**src/rtl/fcims_sched.sv**
```systemverilog
// fcims_sched: two-till round-robin price/stock transaction scheduler with running sales total
module fcims_sched #(
  parameter int N_ITEMS = 4,
  parameter int W = 4,
  parameter int TW = 2 * W,
  parameter int IW = $clog2(N_ITEMS)
) (
  input  logic          clk,
  input  logic          reset,
  input  logic          req0,
  input  logic          op0,
  input  logic [IW-1:0] item0,
  input  logic [W-1:0]  qty0,
  input  logic          req1,
  input  logic          op1,
  input  logic [IW-1:0] item1,
  input  logic [W-1:0]  qty1,
  input  logic          cfg_we,
  input  logic [IW-1:0] cfg_item,
  input  logic [W-1:0]  cfg_price,
  input  logic [W-1:0]  cfg_stock,
  output logic          ack0,
  output logic          ack1,
  output logic          err,
  output logic [TW-1:0] fprice,
  output logic [W-1:0]  new_ct,
  output logic [TW-1:0] total,
  output logic          sat,
  output logic          busy
);
  typedef enum logic [1:0] {IDLE, GRANT, EXEC, DONE} state_t;
  state_t state_q, state_d;
  logic pref_q, pref_d, gnt_q, gnt_d, op_q, op_d, rerr_q, rerr_d;
  logic sat_q, sat_d, ack0_q, ack0_d, ack1_q, ack1_d, err_q, err_d;
  logic [IW-1:0] item_q, item_d;
  logic [W-1:0] qty_q, qty_d, ws_q, ws_d, rct_q, rct_d, new_ct_q, new_ct_d;
  logic [TW-1:0] prod_q, prod_d, rfp_q, rfp_d, total_q, total_d, fprice_q, fprice_d;
  logic [W-1:0] price_q [N_ITEMS];
  logic [W-1:0] price_d [N_ITEMS];
  logic [W-1:0] stock_q [N_ITEMS];
  logic [W-1:0] stock_d [N_ITEMS];
  logic [W:0] rsum;
  logic [TW:0] tsum;
  logic rej, sale_ok;
  logic [W-1:0] nstock;
  assign rsum = {1'b0, ws_q} + {1'b0, qty_q};
  assign tsum = {1'b0, total_q} + {1'b0, prod_q};
  assign rej = op_q ? (qty_q > ws_q) : rsum[W];
  assign sale_ok = op_q & ~rej;
  assign nstock = rej ? ws_q : (op_q ? ws_q - qty_q : rsum[W-1:0]);
  always_comb begin
    state_d = state_q;
    pref_d = pref_q;
    gnt_d = gnt_q;
    op_d = op_q;
    item_d = item_q;
    qty_d = qty_q;
    ws_d = ws_q;
    prod_d = prod_q;
    rerr_d = rerr_q;
    rfp_d = rfp_q;
    rct_d = rct_q;
    price_d = price_q;
    stock_d = stock_q;
    total_d = total_q;
    sat_d = sat_q;
    ack0_d = 1'b0;
    ack1_d = 1'b0;
    err_d = err_q;
    fprice_d = fprice_q;
    new_ct_d = new_ct_q;
    case (state_q)
      IDLE: begin
        if (cfg_we) begin
          price_d[cfg_item] = cfg_price;
          stock_d[cfg_item] = cfg_stock;
        end else if (req0 | req1) begin
          gnt_d = (req0 & req1) ? pref_q : req1;
          op_d = gnt_d ? op1 : op0;
          item_d = gnt_d ? item1 : item0;
          qty_d = gnt_d ? qty1 : qty0;
          state_d = GRANT;
        end
      end
      GRANT: begin
        ws_d = stock_q[item_q];
        prod_d = TW'(price_q[item_q]) * TW'(qty_q);
        state_d = EXEC;
      end
      EXEC: begin
        rerr_d = rej;
        rfp_d = sale_ok ? prod_q : '0;
        rct_d = nstock;
        stock_d[item_q] = nstock;
        // total saturates at all-ones; sat stays set until reset
        total_d = sale_ok ? (tsum[TW] ? '1 : tsum[TW-1:0]) : total_q;
        sat_d = sat_q | (sale_ok & tsum[TW]);
        state_d = DONE;
      end
      default: begin
        ack0_d = ~gnt_q;
        ack1_d = gnt_q;
        err_d = rerr_q;
        fprice_d = rfp_q;
        new_ct_d = rct_q;
        pref_d = ~gnt_q;
        state_d = IDLE;
      end
    endcase
  end
  always_ff @(posedge clk) begin
    if (reset) begin
      state_q <= IDLE;
      pref_q <= 1'b0;
      gnt_q <= 1'b0;
      op_q <= 1'b0;
      item_q <= '0;
      qty_q <= '0;
      ws_q <= '0;
      prod_q <= '0;
      rerr_q <= 1'b0;
      rfp_q <= '0;
      rct_q <= '0;
      price_q <= '{default: '0};
      stock_q <= '{default: '0};
      total_q <= '0;
      sat_q <= 1'b0;
      ack0_q <= 1'b0;
      ack1_q <= 1'b0;
      err_q <= 1'b0;
      fprice_q <= '0;
      new_ct_q <= '0;
    end else begin
      state_q <= state_d;
      pref_q <= pref_d;
      gnt_q <= gnt_d;
      op_q <= op_d;
      item_q <= item_d;
      qty_q <= qty_d;
      ws_q <= ws_d;
      prod_q <= prod_d;
      rerr_q <= rerr_d;
      rfp_q <= rfp_d;
      rct_q <= rct_d;
      price_q <= price_d;
      stock_q <= stock_d;
      total_q <= total_d;
      sat_q <= sat_d;
      ack0_q <= ack0_d;
      ack1_q <= ack1_d;
      err_q <= err_d;
      fprice_q <= fprice_d;
      new_ct_q <= new_ct_d;
    end
  end
  assign ack0 = ack0_q;
  assign ack1 = ack1_q;
  assign err = err_q;
  assign fprice = fprice_q;
  assign new_ct = new_ct_q;
  assign total = total_q;
  assign sat = sat_q;
  assign busy = state_q != IDLE;
endmodule

```
**config.mk**
```make
export PLATFORM = asap7
export DESIGN_NAME = fcims_sched
export DESIGN_NICKNAME = d
export VERILOG_FILES = /design/src/rtl/fcims_sched.sv
export SDC_FILE = /design/constraint.sdc
export NUM_CORES = 1
export LEC_CHECK = 0
export ABC_AREA = 1
export BUFFER_PORTS_ARGS = -buffer_cell BUFx2_ASAP7_75t_R
export CAP_MARGIN = 20
export CORE_MARGIN = 3
export CORE_UTILIZATION = 45
export CORNER = BC
export DETAILED_ROUTE_END_ITERATION = 7
export PLACE_DENSITY = 0.65
export SLEW_MARGIN = 20
export SYNTH_ARGS = -nofsm -noshare
export SYNTH_HDL_FRONTEND = slang
export SYNTH_SLANG_ARGS = --single-unit
```
**constraint.sdc**
```tcl
# times in ps, capacitances in fF
create_clock -name clk -period 328 [get_ports clk]
set_input_delay 32.8 -clock clk [delete_from_list [all_inputs] [get_ports clk]]
set_output_delay 32.8 -clock clk [all_outputs]
set_load 2 [all_outputs]
```
==> results of run 1 <==
-- synth_stat cells --
cell type             instances  share of area [%]
AND3x1_ASAP7_75t_R            6               0.66
OAI21x1_ASAP7_75t_R          23                3.4
OR5x1_ASAP7_75t_R             5               0.74
MAJx2_ASAP7_75t_R             4               0.66
AND2x2_ASAP7_75t_R           40                4.4
NOR2x2_ASAP7_75t_R            3               0.55
BUFx6f_ASAP7_75t_R            1               0.18
XOR2x2_ASAP7_75t_R           14                2.8
BUFx12f_ASAP7_75t_R           1               0.33
NAND2x2_ASAP7_75t_R           2               0.37
INVx2_ASAP7_75t_R             4               0.29
DFFHQNx1_ASAP7_75t_R         92                 34
OA21x2_ASAP7_75t_R           71                9.2
NAND2x1_ASAP7_75t_R          43                4.8
AO21x1_ASAP7_75t_R           35                3.9
INVx1_ASAP7_75t_R           117                6.5
BUFx4f_ASAP7_75t_R            1               0.15
OAI22x1_ASAP7_75t_R           7                1.3
XNOR2x2_ASAP7_75t_R           4               0.81
AOI211x1_ASAP7_75t_R          1               0.22
NOR2x1_ASAP7_75t_R           51                5.6
AO22x1_ASAP7_75t_R           22                3.6
OA211x2_ASAP7_75t_R          16                2.4
AO221x1_ASAP7_75t_R           4               0.74
NOR3x1_ASAP7_75t_R            1               0.20
BUFx3_ASAP7_75t_R             1               0.11
XOR2x1_ASAP7_75t_R            2               0.44
INVx4_ASAP7_75t_R             1               0.11
NAND3x1_ASAP7_75t_R           1               0.20
AO32x1_ASAP7_75t_R           10                1.5
AOI22x1_ASAP7_75t_R           3               0.55
FAx1_ASAP7_75t_R              8                2.1
BUFx2_ASAP7_75t_R            20                1.8
AOI21x1_ASAP7_75t_R          38                5.6
-- area by class of cell --
| cell class | instances | area share [%] |
|---|---|---|
| clock inverters | 5 | 1.64 |
| well taps | 96 | 3.15 |
| clock buffers | 11 | 1.79 |
| inverters | 122 | 6.13 |
| repair buffers | 77 | 6.77 |
| multi-input cells | 414 | 50.4 |
| flip-flops and latches | 92 | 30.1 |
-- sequential cells by signal, summed over array words and instances, names as in the netlist, 4 cells and up --
register  flops
rfp_q         8
ws_q          4
price_q      16
total         8
rct_q         4
new_ct        4
qty_q         4
stock_q      16
fprice        8
prod_q        8
-- metrics by stage --
step                total power [mW]  util (%)  hold WS [ps]  cells
detailed placement             0.670      49.8          37.6    794
floorplan                      0.640         -          35.5    652
global route                   0.999      51.9          4.79    817
finish                         0.974      51.9          5.43    817
global placement               0.668      49.8          37.9    794
CTS                            0.976      51.7          4.56    814
-- worst max-delay path: cells and delay by family (launching register included) --
family / cells / cell delay, ps
compound gates: 5 / 91
fa+ha+maj: 4 / 81
buf+inv: 5 / 65
flops: 1 / 41
simple gates: 2 / 28
-- final timing paths --
path | end | slack (ps)
max reg2reg | total[2]$_SDFFE_PP0P_ | 15
min reg2reg | price_q[10]$_SDFFE_PP0P_ | 38
max | total[2]$_SDFFE_PP0P_ | 15
min | total[7]$_SDFFE_PP0P_ | 5
-- repair_timing --
action | CTS | global route
setup buffers | 0 | 3
hold buffers | 4 | 0
endpoints found under the setup margin | 0 | 8
hold endpoints to repair | 14 | 0
gates resized for setup | 0 | 1
-- where the power goes --
group,switching (mW),internal (mW)
logic,0.102,0.0846
registers,0.0180,0.448
clock network,0.176,0.145
-- kinds of logic after synthesis --
family | after synthesis | synth area share [%]
adders and majority gates | 12 | 2.73
and+or+nand+nor | 152 | 17.5
xor gates and xnor gates | 20 | 4.09
DFF | 92 | 33.9
buffers and inverters | 146 | 9.48
AOI/OAI and AO/OA | 230 | 32.3
-- routing by layer --
layer  routed length, um  vias up
M4                   133       33
M1                     -     2257
M3                   740      182
M2                   662     2941
M5                    25        0
M7                     0        -
M6                     0        0
==> metrics.txt, run 1 <==
# TYPE chip_impl_metric gauge
chip_impl_info{name="status",value="completed"} 1
chip_impl_metric{name="arrival",unit="ps"} 356
chip_impl_metric{name="dr.first_iter.drc_count",unit=""} 76
chip_impl_info{name="tritoncts_clock_tree",value="done"} 1
chip_impl_info{name="layout_commonest_cell",value="INVx1_ASAP7_75t_R"} 1
chip_impl_metric{name="timing.hold.worst_path_depth",unit=""} 2
chip_impl_metric{name="drive_gt1_share",unit="%"} 35.1
chip_impl_metric{name="die-area",unit="um2"} 371
chip_impl_metric{name="fmax",unit="MHz"} 3190
chip_impl_metric{name="boundaryPins",unit=""} 54
chip_impl_metric{name="r2r.worst_path.cells",unit=""} 16
chip_impl_metric{name="global_route.usage.m4",unit="%"} 2.46
chip_impl_metric{name="clkSinkCount",unit=""} 92
chip_impl_metric{name="htreeDepth",unit=""} 3
chip_impl_metric{name="place.port_buffers",unit=""} 53
chip_impl_metric{name="report.final.slew_viol_count",unit=""} 0
chip_impl_metric{name="clock_path_buffers",unit=""} 2
chip_impl_metric{name="yosysUniqueCellTypes",unit=""} 34
chip_impl_metric{name="syn_to_final_growth",unit="%"} 12.4
chip_impl_metric{name="starting_utilization_of_the_core_area",unit="%"} 46.2
chip_impl_metric{name="floorplan.die.height",unit="um"} 19.3
chip_impl_metric{name="finalNetCount",unit=""} 753
chip_impl_metric{name="max_cap_viol_count",unit=""} 0
chip_impl_info{name="cpMostUsedCell",value="INVx1_ASAP7_75t_R"} 1
chip_impl_metric{name="clock_skew",unit="ps"} 4.48
chip_impl_metric{name="first_pass_iters",unit=""} 4
chip_impl_metric{name="detailed_place.area",unit="um2"} 85.4
chip_impl_metric{name="synth.avg_cell_area",unit="um2"} 0.121
chip_impl_metric{name="seq_area_frac_synth",unit="%"} 33.9
chip_impl_metric{name="cts_inserted_buffers",unit=""} 9
chip_impl_info{name="top_usage_layer",value="M2"} 1
chip_impl_metric{name="gpl.final_weighted_congestion",unit=""} 0.568
chip_impl_metric{name="final_cell_area",unit="um2"} 89.0
chip_impl_info{name="crit_path_top_delay_cell",value="DFFHQNx1_ASAP7_75t_R"} 1
chip_impl_metric{name="detail_route.wirelength",unit="um"} 1560
chip_impl_metric{name="grt_start_max_net_pins",unit=""} 41
chip_impl_metric{name="grt_pass1_vias",unit=""} 5118
chip_impl_metric{name="route.vias.total",unit=""} 5413
chip_impl_info{name="worstReg2RegStart",value="prod_q[0]$_SDFFE_PP0P_"} 1
chip_impl_metric{name="power.ir.vdd_worst",unit="uV"} 2950
chip_impl_info{name="critPathCaptureType",value="flop"} 1
chip_impl_info{name="hold_path_class",value="input pin to flop"} 1
chip_impl_metric{name="timing.critical_path.required",unit="ps"} 371
chip_impl_info{name="worst_setup_path_start_kind",value="flop"} 1
chip_impl_metric{name="n_fill_cell",unit=""} 891
chip_impl_metric{name="dpl_worst_slack",unit="ps"} 1.51
chip_impl_info{name="path_type_of_the_worst_setup_path",value="flop to flop"} 1
chip_impl_metric{name="critical_path.max_fanout",unit=""} 6
chip_impl_metric{name="cpPeakStageDelay",unit="ps"} 41
chip_impl_metric{name="diodes_inserted",unit=""} 0
chip_impl_metric{name="totalNegativeSetupSlack",unit="ps"} 0
chip_impl_info{name="clk_root_buffer_cell",value="BUFx4_ASAP7_75t_R"} 1
chip_impl_info{name="setup.worst_path.start",value="prod_q[0]$_SDFFE_PP0P_"} 1
chip_impl_metric{name="ys.warnings.count",unit=""} 1
chip_impl_metric{name="globalRouteTotalUtil",unit="%"} 5.17
chip_impl_metric{name="minimum_period_implied_by_the_final_worst_setup_slack",unit="ps"} 313
chip_impl_metric{name="regArea",unit="um2"} 26.8
chip_impl_metric{name="syn-instance-count",unit=""} 652
chip_impl_info{name="crit_path_cell_trace",value="INVx1 > NAND2x1 > FAx1 > INVx1 > AO21x1 > AO22x1 > FAx1 > INVx1 > FAx1 > INVx1 > MAJx2 > OA21x2 > AO21x1 > INVx2 > OR5x1 > OA211x2"} 1
chip_impl_metric{name="total_drc_errors_in_the_routed_layout",unit=""} 0
chip_impl_metric{name="synthesized_nets",unit=""} 689
chip_impl_metric{name="period_share",unit="%"} 95.5
chip_impl_metric{name="detail_route.wl_per_cell",unit="um"} 1.91
chip_impl_metric{name="worstSkewPairLatency",unit="ps"} 51
chip_impl_metric{name="gr-usage-m2",unit="%"} 11.5
chip_impl_metric{name="clkSlewWorstSetupHoldPaths",unit="ps"} 23
chip_impl_metric{name="timing_worst_slew_pin_value",unit="ps"} 123
chip_impl_metric{name="final_ws_setup",unit="ps"} 14.9
chip_impl_metric{name="per_cell_via_count_in_the_routed_design",unit=""} 6.63
chip_impl_metric{name="overflow",unit=""} 0
chip_impl_metric{name="placeableCoreArea",unit="um2"} 171
chip_impl_metric{name="grt_pass1_wl",unit="um"} 2520
chip_impl_metric{name="p_leak",unit="nW"} 57.6
chip_impl_metric{name="final_setup_violating_endpoints",unit=""} 0
chip_impl_metric{name="power.density_cell_area",unit="mW/mm2"} 10900
chip_impl_metric{name="post-dp-hpwl",unit="um"} 1290
chip_impl_info{name="rsz0062_at_grt",value="no"} 1
chip_impl_metric{name="slew_headroom",unit="%"} 61.7
chip_impl_metric{name="dieWidth",unit="um"} 19.3
chip_impl_info{name="timing.hold.worst.start",value="reset"} 1
chip_impl_metric{name="report.final.hold_viol_count",unit=""} 0
chip_impl_metric{name="multiInputGateArea",unit="um2"} 44.8
chip_impl_metric{name="final_antenna_net_count",unit=""} 0
chip_impl_info{name="mostFrequentLayoutCells",value="INVx1_ASAP7_75t_R, DFFHQNx1_ASAP7_75t_R, OA21x2_ASAP7_75t_R"} 1
chip_impl_metric{name="synth.ff_latch_count",unit=""} 92
chip_impl_metric{name="grt_use_m3",unit="%"} 10.1
chip_impl_metric{name="core.rowCount",unit=""} 48
chip_impl_metric{name="synth.cell_area",unit="um2"} 79.2
Power figures use the tool's default switching activity.
==> run 2, diff against run 1 <==
--- a/config.mk
+++ b/config.mk
@@ -7,5 +7,5 @@
 export LEC_CHECK = 0
 export ABC_AREA = 1
-export BUFFER_PORTS_ARGS = -buffer_cell BUFx2_ASAP7_75t_R
+export BUFFER_PORTS_ARGS = -buffer_cell BUFx4_ASAP7_75t_R
 export CAP_MARGIN = 20
 export CORE_MARGIN = 3
@@ -13,4 +13,5 @@
 export CORNER = BC
 export DETAILED_ROUTE_END_ITERATION = 7
+export MAX_ROUTING_LAYER = M5
 export PLACE_DENSITY = 0.65
 export SLEW_MARGIN = 20
==> constraint.sdc (replaced) <==
# times in ps, capacitances in fF
create_clock -name clk -period 328 [get_ports clk]
set_input_delay 49.2 -clock clk [delete_from_list [all_inputs] [get_ports clk]]
set_output_delay 49.2 -clock clk [all_outputs]
set_load 2 [all_outputs]
==> metrics.txt, run 2 (synthesis gave the netlist of run 1 again) <==
# TYPE chip_impl_metric gauge
chip_impl_info{name="status",value="completed"} 1
chip_impl_metric{name="detailed_place.area",unit="um2"} 86.7
chip_impl_info{name="timing.hold.worst.start",value="cfg_price[3]"} 1
chip_impl_metric{name="dpl_worst_slack",unit="ps"} 5.96
chip_impl_metric{name="fin_worst_hold_slack",unit="ps"} 17.8
chip_impl_metric{name="final_core_util",unit="%"} 52.2
chip_impl_info{name="cpMostUsedCell",value="INVx1_ASAP7_75t_R"} 1
chip_impl_metric{name="slew_headroom",unit="%"} 60.6
chip_impl_metric{name="dr.first_iter.drc_count",unit=""} 97
chip_impl_metric{name="core.rowCount",unit=""} 48
chip_impl_info{name="setup.worst_path.start",value="total[0]$_SDFFE_PP0P_"} 1
chip_impl_metric{name="detail_route.wl_per_cell",unit="um"} 1.92
chip_impl_metric{name="starting_utilization_of_the_core_area",unit="%"} 46.2
chip_impl_metric{name="arrival",unit="ps"} 357
chip_impl_metric{name="clkSlewWorstSetupHoldPaths",unit="ps"} 24
chip_impl_metric{name="max_cap_viol_count",unit=""} 0
chip_impl_metric{name="htreeDepth",unit=""} 3
chip_impl_metric{name="total_power",unit="mW"} 0.932
chip_impl_metric{name="cpPeakStageDelay",unit="ps"} 41
chip_impl_info{name="worst_setup_path_start_kind",value="flop"} 1
chip_impl_metric{name="clock_path_buffers",unit=""} 2
chip_impl_metric{name="placeableCoreArea",unit="um2"} 171
chip_impl_metric{name="final_ws_setup",unit="ps"} 14.4
chip_impl_metric{name="crit_buf_inv",unit=""} 5
chip_impl_metric{name="route.vias.total",unit=""} 5414
chip_impl_metric{name="grt_pass1_vias",unit=""} 5198
chip_impl_metric{name="totalNegativeSetupSlack",unit="ps"} 0
chip_impl_info{name="critPathCaptureType",value="flop"} 1
chip_impl_metric{name="power.ir.vdd_worst",unit="uV"} 3020
chip_impl_metric{name="finalNetCount",unit=""} 748
chip_impl_metric{name="report.final.slew_viol_count",unit=""} 0
chip_impl_metric{name="total_drc_errors_in_the_routed_layout",unit=""} 0
chip_impl_metric{name="post-dp-hpwl",unit="um"} 1280
chip_impl_metric{name="gpl.final_weighted_congestion",unit=""} 0.602
chip_impl_info{name="crit_path_top_delay_cell",value="DFFHQNx1_ASAP7_75t_R"} 1
chip_impl_metric{name="place.port_buffers",unit=""} 53
chip_impl_metric{name="timing.hold.worst_path_depth",unit=""} 2
chip_impl_info{name="tritoncts_clock_tree",value="done"} 1
chip_impl_metric{name="report.final.hold_viol_count",unit=""} 0
chip_impl_metric{name="diodes_inserted",unit=""} 0
chip_impl_metric{name="globalRouteTotalUtil",unit="%"} 6.78
chip_impl_metric{name="detail_route.wirelength",unit="um"} 1560
chip_impl_info{name="clk_root_buffer_cell",value="BUFx4_ASAP7_75t_R"} 1
chip_impl_metric{name="dieWidth",unit="um"} 19.3
chip_impl_metric{name="critical_path.max_fanout",unit=""} 6
chip_impl_info{name="path_type_of_the_worst_setup_path",value="flop to flop"} 1
chip_impl_metric{name="first_pass_iters",unit=""} 4
chip_impl_metric{name="regArea",unit="um2"} 26.8
chip_impl_info{name="worstReg2RegStart",value="total[0]$_SDFFE_PP0P_"} 1
chip_impl_info{name="crit_path_cell_trace",value="INVx1 > NAND2x1 > FAx1 > INVx1 > AO21x1 > AO22x1 > FAx1 > INVx1 > FAx1 > INVx1 > MAJx2 > OA21x2 > AO21x1 > INVx2 > OR5x1 > OA211x2"} 1
chip_impl_metric{name="final_cell_area",unit="um2"} 89.4
chip_impl_metric{name="timing.critical_path.required",unit="ps"} 371
chip_impl_info{name="layout_commonest_cell",value="INVx1_ASAP7_75t_R"} 1
chip_impl_metric{name="power.density_cell_area",unit="mW/mm2"} 10400
chip_impl_metric{name="floorplan.die.height",unit="um"} 19.3
chip_impl_metric{name="clock_skew",unit="ps"} 4.55
chip_impl_metric{name="die-area",unit="um2"} 371
chip_impl_metric{name="syn_to_final_growth",unit="%"} 13.0
chip_impl_metric{name="drive_gt1_share",unit="%"} 34.8
chip_impl_metric{name="place.detailed.instances",unit=""} 792
chip_impl_metric{name="final_antenna_net_count",unit=""} 0
chip_impl_info{name="mostFrequentLayoutCells",value="INVx1_ASAP7_75t_R, DFFHQNx1_ASAP7_75t_R, OA21x2_ASAP7_75t_R"} 1
chip_impl_metric{name="period_share",unit="%"} 95.6
chip_impl_metric{name="minimum_period_implied_by_the_final_worst_setup_slack",unit="ps"} 314
chip_impl_metric{name="cts_hold_buffers",unit=""} 0
chip_impl_metric{name="clkSinkCount",unit=""} 92
chip_impl_metric{name="boundaryPins",unit=""} 54
chip_impl_metric{name="timing_worst_slew_pin_value",unit="ps"} 126
chip_impl_metric{name="worstSetupPathDepth",unit=""} 16
chip_impl_metric{name="n_fill_cell",unit=""} 911
chip_impl_metric{name="fmax",unit="MHz"} 3190
chip_impl_info{name="rsz0062_at_grt",value="no"} 1
chip_impl_metric{name="r2r.worst_path.cells",unit=""} 16
chip_impl_metric{name="grt_pass1_wl",unit="um"} 2550
chip_impl_info{name="family_with_the_most_delay_on_the_worst_path",value="compound AO/OA/AOI/OAI gates"} 1
chip_impl_metric{name="overflow",unit=""} 0
chip_impl_metric{name="p_leak",unit="nW"} 58.9
chip_impl_metric{name="final_setup_violating_endpoints",unit=""} 0
chip_impl_metric{name="final_cell_count_no_fill",unit=""} 812
chip_impl_info{name="hold_path_class",value="input pin to flop"} 1
chip_impl_info{name="layout_top_registers",value="price_q: 16 flops, stock_q: 16 flops"} 1
chip_impl_metric{name="per_cell_via_count_in_the_routed_design",unit=""} 6.67
chip_impl_metric{name="worstSkewPairLatency",unit="ps"} 51
chip_impl_metric{name="cts_inserted_buffers",unit=""} 9
chip_impl_metric{name="grt_start_max_net_pins",unit=""} 50
chip_impl_metric{name="multiInputGateArea",unit="um2"} 44.8
run 2: cell types whose count changed in the layout (fill, tap and decap cells not counted), moves of 2 or more:
cell               delta
INVx8_ASAP7_75t_R     +2
BUFx4_ASAP7_75t_R    +53
BUFx3_ASAP7_75t_R     -2
BUFx2_ASAP7_75t_R    -57
INVx5_ASAP7_75t_R     +3
run 2: power breakdown:
group | switching (mW) | internal [mW]
Combinational | 0.102 | 0.0892
Clock | 0.184 | 0.0912
Sequential | 0.0180 | 0.449
Total | 0.304 | 0.629
run 2: area by class of cell:
cell class	count	area share, %
multi-input combinational	414	50.1
sequential	92	30.0
timing repair buffer	72	8.10
inverter	122	6.10
tap	96	3.13
clock inverter	7	1.52
clock buffer	9	1.03
run 2: per-layer routing:
metal,vias up,routed length (um),global-route usage [%]
M7,-,0,-
M6,0,0,-
M5,0,32,1.08
M4,26,132,2.48
M3,188,744,10.3
M2,2954,647,11.4
M1,2246,-,-
run 2: what timing repair did:
action	4_1_cts	5_1_grt
gates resized for setup	0	2
endpoints found under the setup margin	0	9
setup buffers	0	4
run 2: final timing paths:
path,slack [ps],endpoint
max reg2reg,14,total[2]$_SDFFE_PP0P_
min,18,price_q[3]$_SDFFE_PP0P_
max,14,total[2]$_SDFFE_PP0P_
min reg2reg,37,price_q[10]$_SDFFE_PP0P_
==> run 3, diff against run 2 <==
RECOVER_POWER = 100   (was unset)
==> metrics.txt, run 3 (synthesis gave the netlist of run 1 again) <==
# TYPE chip_impl_metric gauge
chip_impl_info{name="status",value="completed"} 1
chip_impl_metric{name="p_leak",unit="nW"} 58.8
chip_impl_metric{name="place.port_buffers",unit=""} 53
chip_impl_metric{name="finalNetCount",unit=""} 748
chip_impl_metric{name="fin_worst_hold_slack",unit="ps"} 17.9
chip_impl_metric{name="htreeDepth",unit=""} 3
chip_impl_metric{name="total_power",unit="mW"} 0.932
chip_impl_metric{name="grt_pass1_wl",unit="um"} 2550
chip_impl_info{name="mostFrequentLayoutCells",value="INVx1_ASAP7_75t_R, DFFHQNx1_ASAP7_75t_R, OA21x2_ASAP7_75t_R"} 1
chip_impl_metric{name="boundaryPins",unit=""} 54
chip_impl_metric{name="timing_worst_slew_pin_value",unit="ps"} 141
chip_impl_metric{name="floorplan.die.height",unit="um"} 19.3
chip_impl_metric{name="slew_headroom",unit="%"} 55.9
chip_impl_metric{name="diodes_inserted",unit=""} 0
chip_impl_metric{name="power.ir.vdd_worst",unit="uV"} 3020
chip_impl_metric{name="total_drc_errors_in_the_routed_layout",unit=""} 0
chip_impl_metric{name="critical_path.max_fanout",unit=""} 6
chip_impl_metric{name="cts_inserted_buffers",unit=""} 9
chip_impl_metric{name="period_share",unit="%"} 95.6
chip_impl_metric{name="worstSkewPairLatency",unit="ps"} 51
chip_impl_metric{name="first_pass_iters",unit=""} 3
chip_impl_metric{name="r2r.worst_path.cells",unit=""} 16
chip_impl_metric{name="timing.reg2reg.setup_slack",unit="ps"} 14
chip_impl_info{name="hold_path_end",value="price_q[3]$_SDFFE_PP0P_"} 1
chip_impl_metric{name="final_core_util",unit="%"} 52.1
chip_impl_info{name="clk_root_buffer_cell",value="BUFx4_ASAP7_75t_R"} 1
chip_impl_info{name="layout_commonest_cell",value="INVx1_ASAP7_75t_R"} 1
chip_impl_metric{name="fmax",unit="MHz"} 3190
chip_impl_metric{name="totalNegativeSetupSlack",unit="ps"} 0
chip_impl_info{name="critPathCaptureType",value="flop"} 1
chip_impl_metric{name="clock_path_buffers",unit=""} 2
chip_impl_metric{name="gpl.final_weighted_congestion",unit=""} 0.602
chip_impl_metric{name="post-dp-hpwl",unit="um"} 1280
chip_impl_metric{name="report.final.hold_viol_count",unit=""} 0
chip_impl_metric{name="placeableCoreArea",unit="um2"} 171
chip_impl_metric{name="timing.hold.worst_path_depth",unit=""} 2
chip_impl_info{name="timing.hold.worst.start",value="cfg_price[3]"} 1
chip_impl_metric{name="drive_gt1_share",unit="%"} 34.8
chip_impl_info{name="path_type_of_the_worst_setup_path",value="flop to flop"} 1
chip_impl_metric{name="clkSlewWorstSetupHoldPaths",unit="ps"} 25
chip_impl_metric{name="clkSinkCount",unit=""} 92
chip_impl_metric{name="per_cell_via_count_in_the_routed_design",unit=""} 6.65
chip_impl_info{name="tritoncts_clock_tree",value="done"} 1
chip_impl_info{name="hold_path_class",value="input pin to flop"} 1
chip_impl_metric{name="syn_to_final_growth",unit="%"} 12.9
chip_impl_metric{name="timing.critical_path.required",unit="ps"} 371
chip_impl_metric{name="report.final.slew_viol_count",unit=""} 0
chip_impl_metric{name="globalRouteTotalUtil",unit="%"} 6.78
chip_impl_metric{name="starting_utilization_of_the_core_area",unit="%"} 46.2
chip_impl_info{name="layout_top_registers",value="price_q: 16 flops, stock_q: 16 flops"} 1
chip_impl_metric{name="max_cap_viol_count",unit=""} 0
chip_impl_metric{name="dieWidth",unit="um"} 19.3
chip_impl_metric{name="final_antenna_net_count",unit=""} 0
chip_impl_metric{name="power.density_cell_area",unit="mW/mm2"} 10400
chip_impl_metric{name="arrival",unit="ps"} 357
chip_impl_metric{name="grt_pass1_vias",unit=""} 5198
chip_impl_metric{name="final_setup_violating_endpoints",unit=""} 0
chip_impl_metric{name="detail_route.wirelength",unit="um"} 1560
chip_impl_info{name="worst_r2r_endpoint",value="total[2]$_SDFFE_PP0P_"} 1
chip_impl_metric{name="clock_skew",unit="ps"} 4.62
chip_impl_metric{name="detail_route.wl_per_cell",unit="um"} 1.92
chip_impl_metric{name="grt_start_max_net_pins",unit=""} 50
chip_impl_metric{name="dr.first_iter.drc_count",unit=""} 102
chip_impl_info{name="worst_setup_path_start_kind",value="flop"} 1
chip_impl_metric{name="core.rowCount",unit=""} 48
chip_impl_metric{name="die-area",unit="um2"} 371
chip_impl_info{name="rsz0062_at_grt",value="no"} 1
chip_impl_info{name="worstReg2RegStart",value="total[0]$_SDFFE_PP0P_"} 1
chip_impl_metric{name="n_fill_cell",unit=""} 913
chip_impl_metric{name="minimum_period_implied_by_the_final_worst_setup_slack",unit="ps"} 314
chip_impl_metric{name="route.vias.total",unit=""} 5403
chip_impl_metric{name="overflow",unit=""} 0
[run 3: power by group]
| part | switching [mW] | total [mW] | internal (mW) |
|---|---|---|---|
| Clock | 0.184 | 0.275 | 0.0911 |
| Combinational | 0.102 | 0.191 | 0.0892 |
| Sequential | 0.0180 | 0.467 | 0.449 |
[run 3: metal layers]
| metal | wire, um | vias to the layer above | global-route usage [%] |
|---|---|---|---|
| M1 | - | 2246 | - |
| M2 | 645 | 2946 | 11.4 |
| M3 | 746 | 185 | 10.3 |
| M4 | 132 | 26 | 2.48 |
| M5 | 32 | 0 | 1.08 |
| M6 | 0 | 0 | - |
| M7 | 0 | - | - |
[run 3: repair_timing]
item | 4_1_cts | 5_1_grt
hold buffers | 0 | 0
setup endpoints to repair | 0 | 9
setup buffers | 0 | 4
gates resized for setup | 0 | 2
[run 3: worst max path at each step]
| stage | from | to | slack [ps] | cells past startpoint |
|---|---|---|---|---|
| CTS | total[0]$_SDFFE_PP0P_ | total[2]$_SDFFE_PP0P_ | 7 | 16 |
| global route | total[0]$_SDFFE_PP0P_ | total[2]$_SDFFE_PP0P_ | 0.6 | 16 |
| global placement | total[0]$_SDFFE_PP0P_ | total[6]$_SDFFE_PP0P_ | 12 | 16 |
| finish | total[0]$_SDFFE_PP0P_ | total[2]$_SDFFE_PP0P_ | 14 | 16 |
| floorplan | item_q[0]$_SDFFE_PP0P_ | prod_q[6]$_SDFFE_PP0P_ | 13 | 17 |
| detailed placement | total[0]$_SDFFE_PP0P_ | total[2]$_SDFFE_PP0P_ | 6 | 16 |
[run 3: final cells by class]
type / count / area, um2 / area share (%)
repair buffers: 72 / 7.20 / 8.06
flip-flops and latches: 92 / 26.8 / 30.0
well taps: 96 / 2.80 / 3.13
inverters: 122 / 5.45 / 6.10
clock buffers: 9 / 0.919 / 1.03
multi-input cells: 414 / 44.8 / 50.1
clock inverters: 7 / 1.36 / 1.52
[run 3: stage by stage]
stage	cells	cell area (um2)	setup WS (ps)
floorplan	652	79.2	13.1
global placement	792	86.7	12.4
detailed placement	792	86.7	5.96
CTS	808	89.0	7.13
global route	812	89.4	0.650
finish	812	89.4	14.4
[run 3: worst max-delay path, stage by stage, from the launching register on]
cell                  delay [ps]
DFFHQNx1_ASAP7_75t_R          41
INVx1_ASAP7_75t_R             13
NAND2x1_ASAP7_75t_R           10
FAx1_ASAP7_75t_R              22
INVx1_ASAP7_75t_R             16
AO21x1_ASAP7_75t_R            18
AO22x1_ASAP7_75t_R            21
FAx1_ASAP7_75t_R              16
INVx1_ASAP7_75t_R             14
FAx1_ASAP7_75t_R              24
INVx1_ASAP7_75t_R              9
MAJx2_ASAP7_75t_R             21
OA21x2_ASAP7_75t_R            13
AO21x1_ASAP7_75t_R            19
INVx2_ASAP7_75t_R             11
OR5x1_ASAP7_75t_R             16
OA211x2_ASAP7_75t_R           20
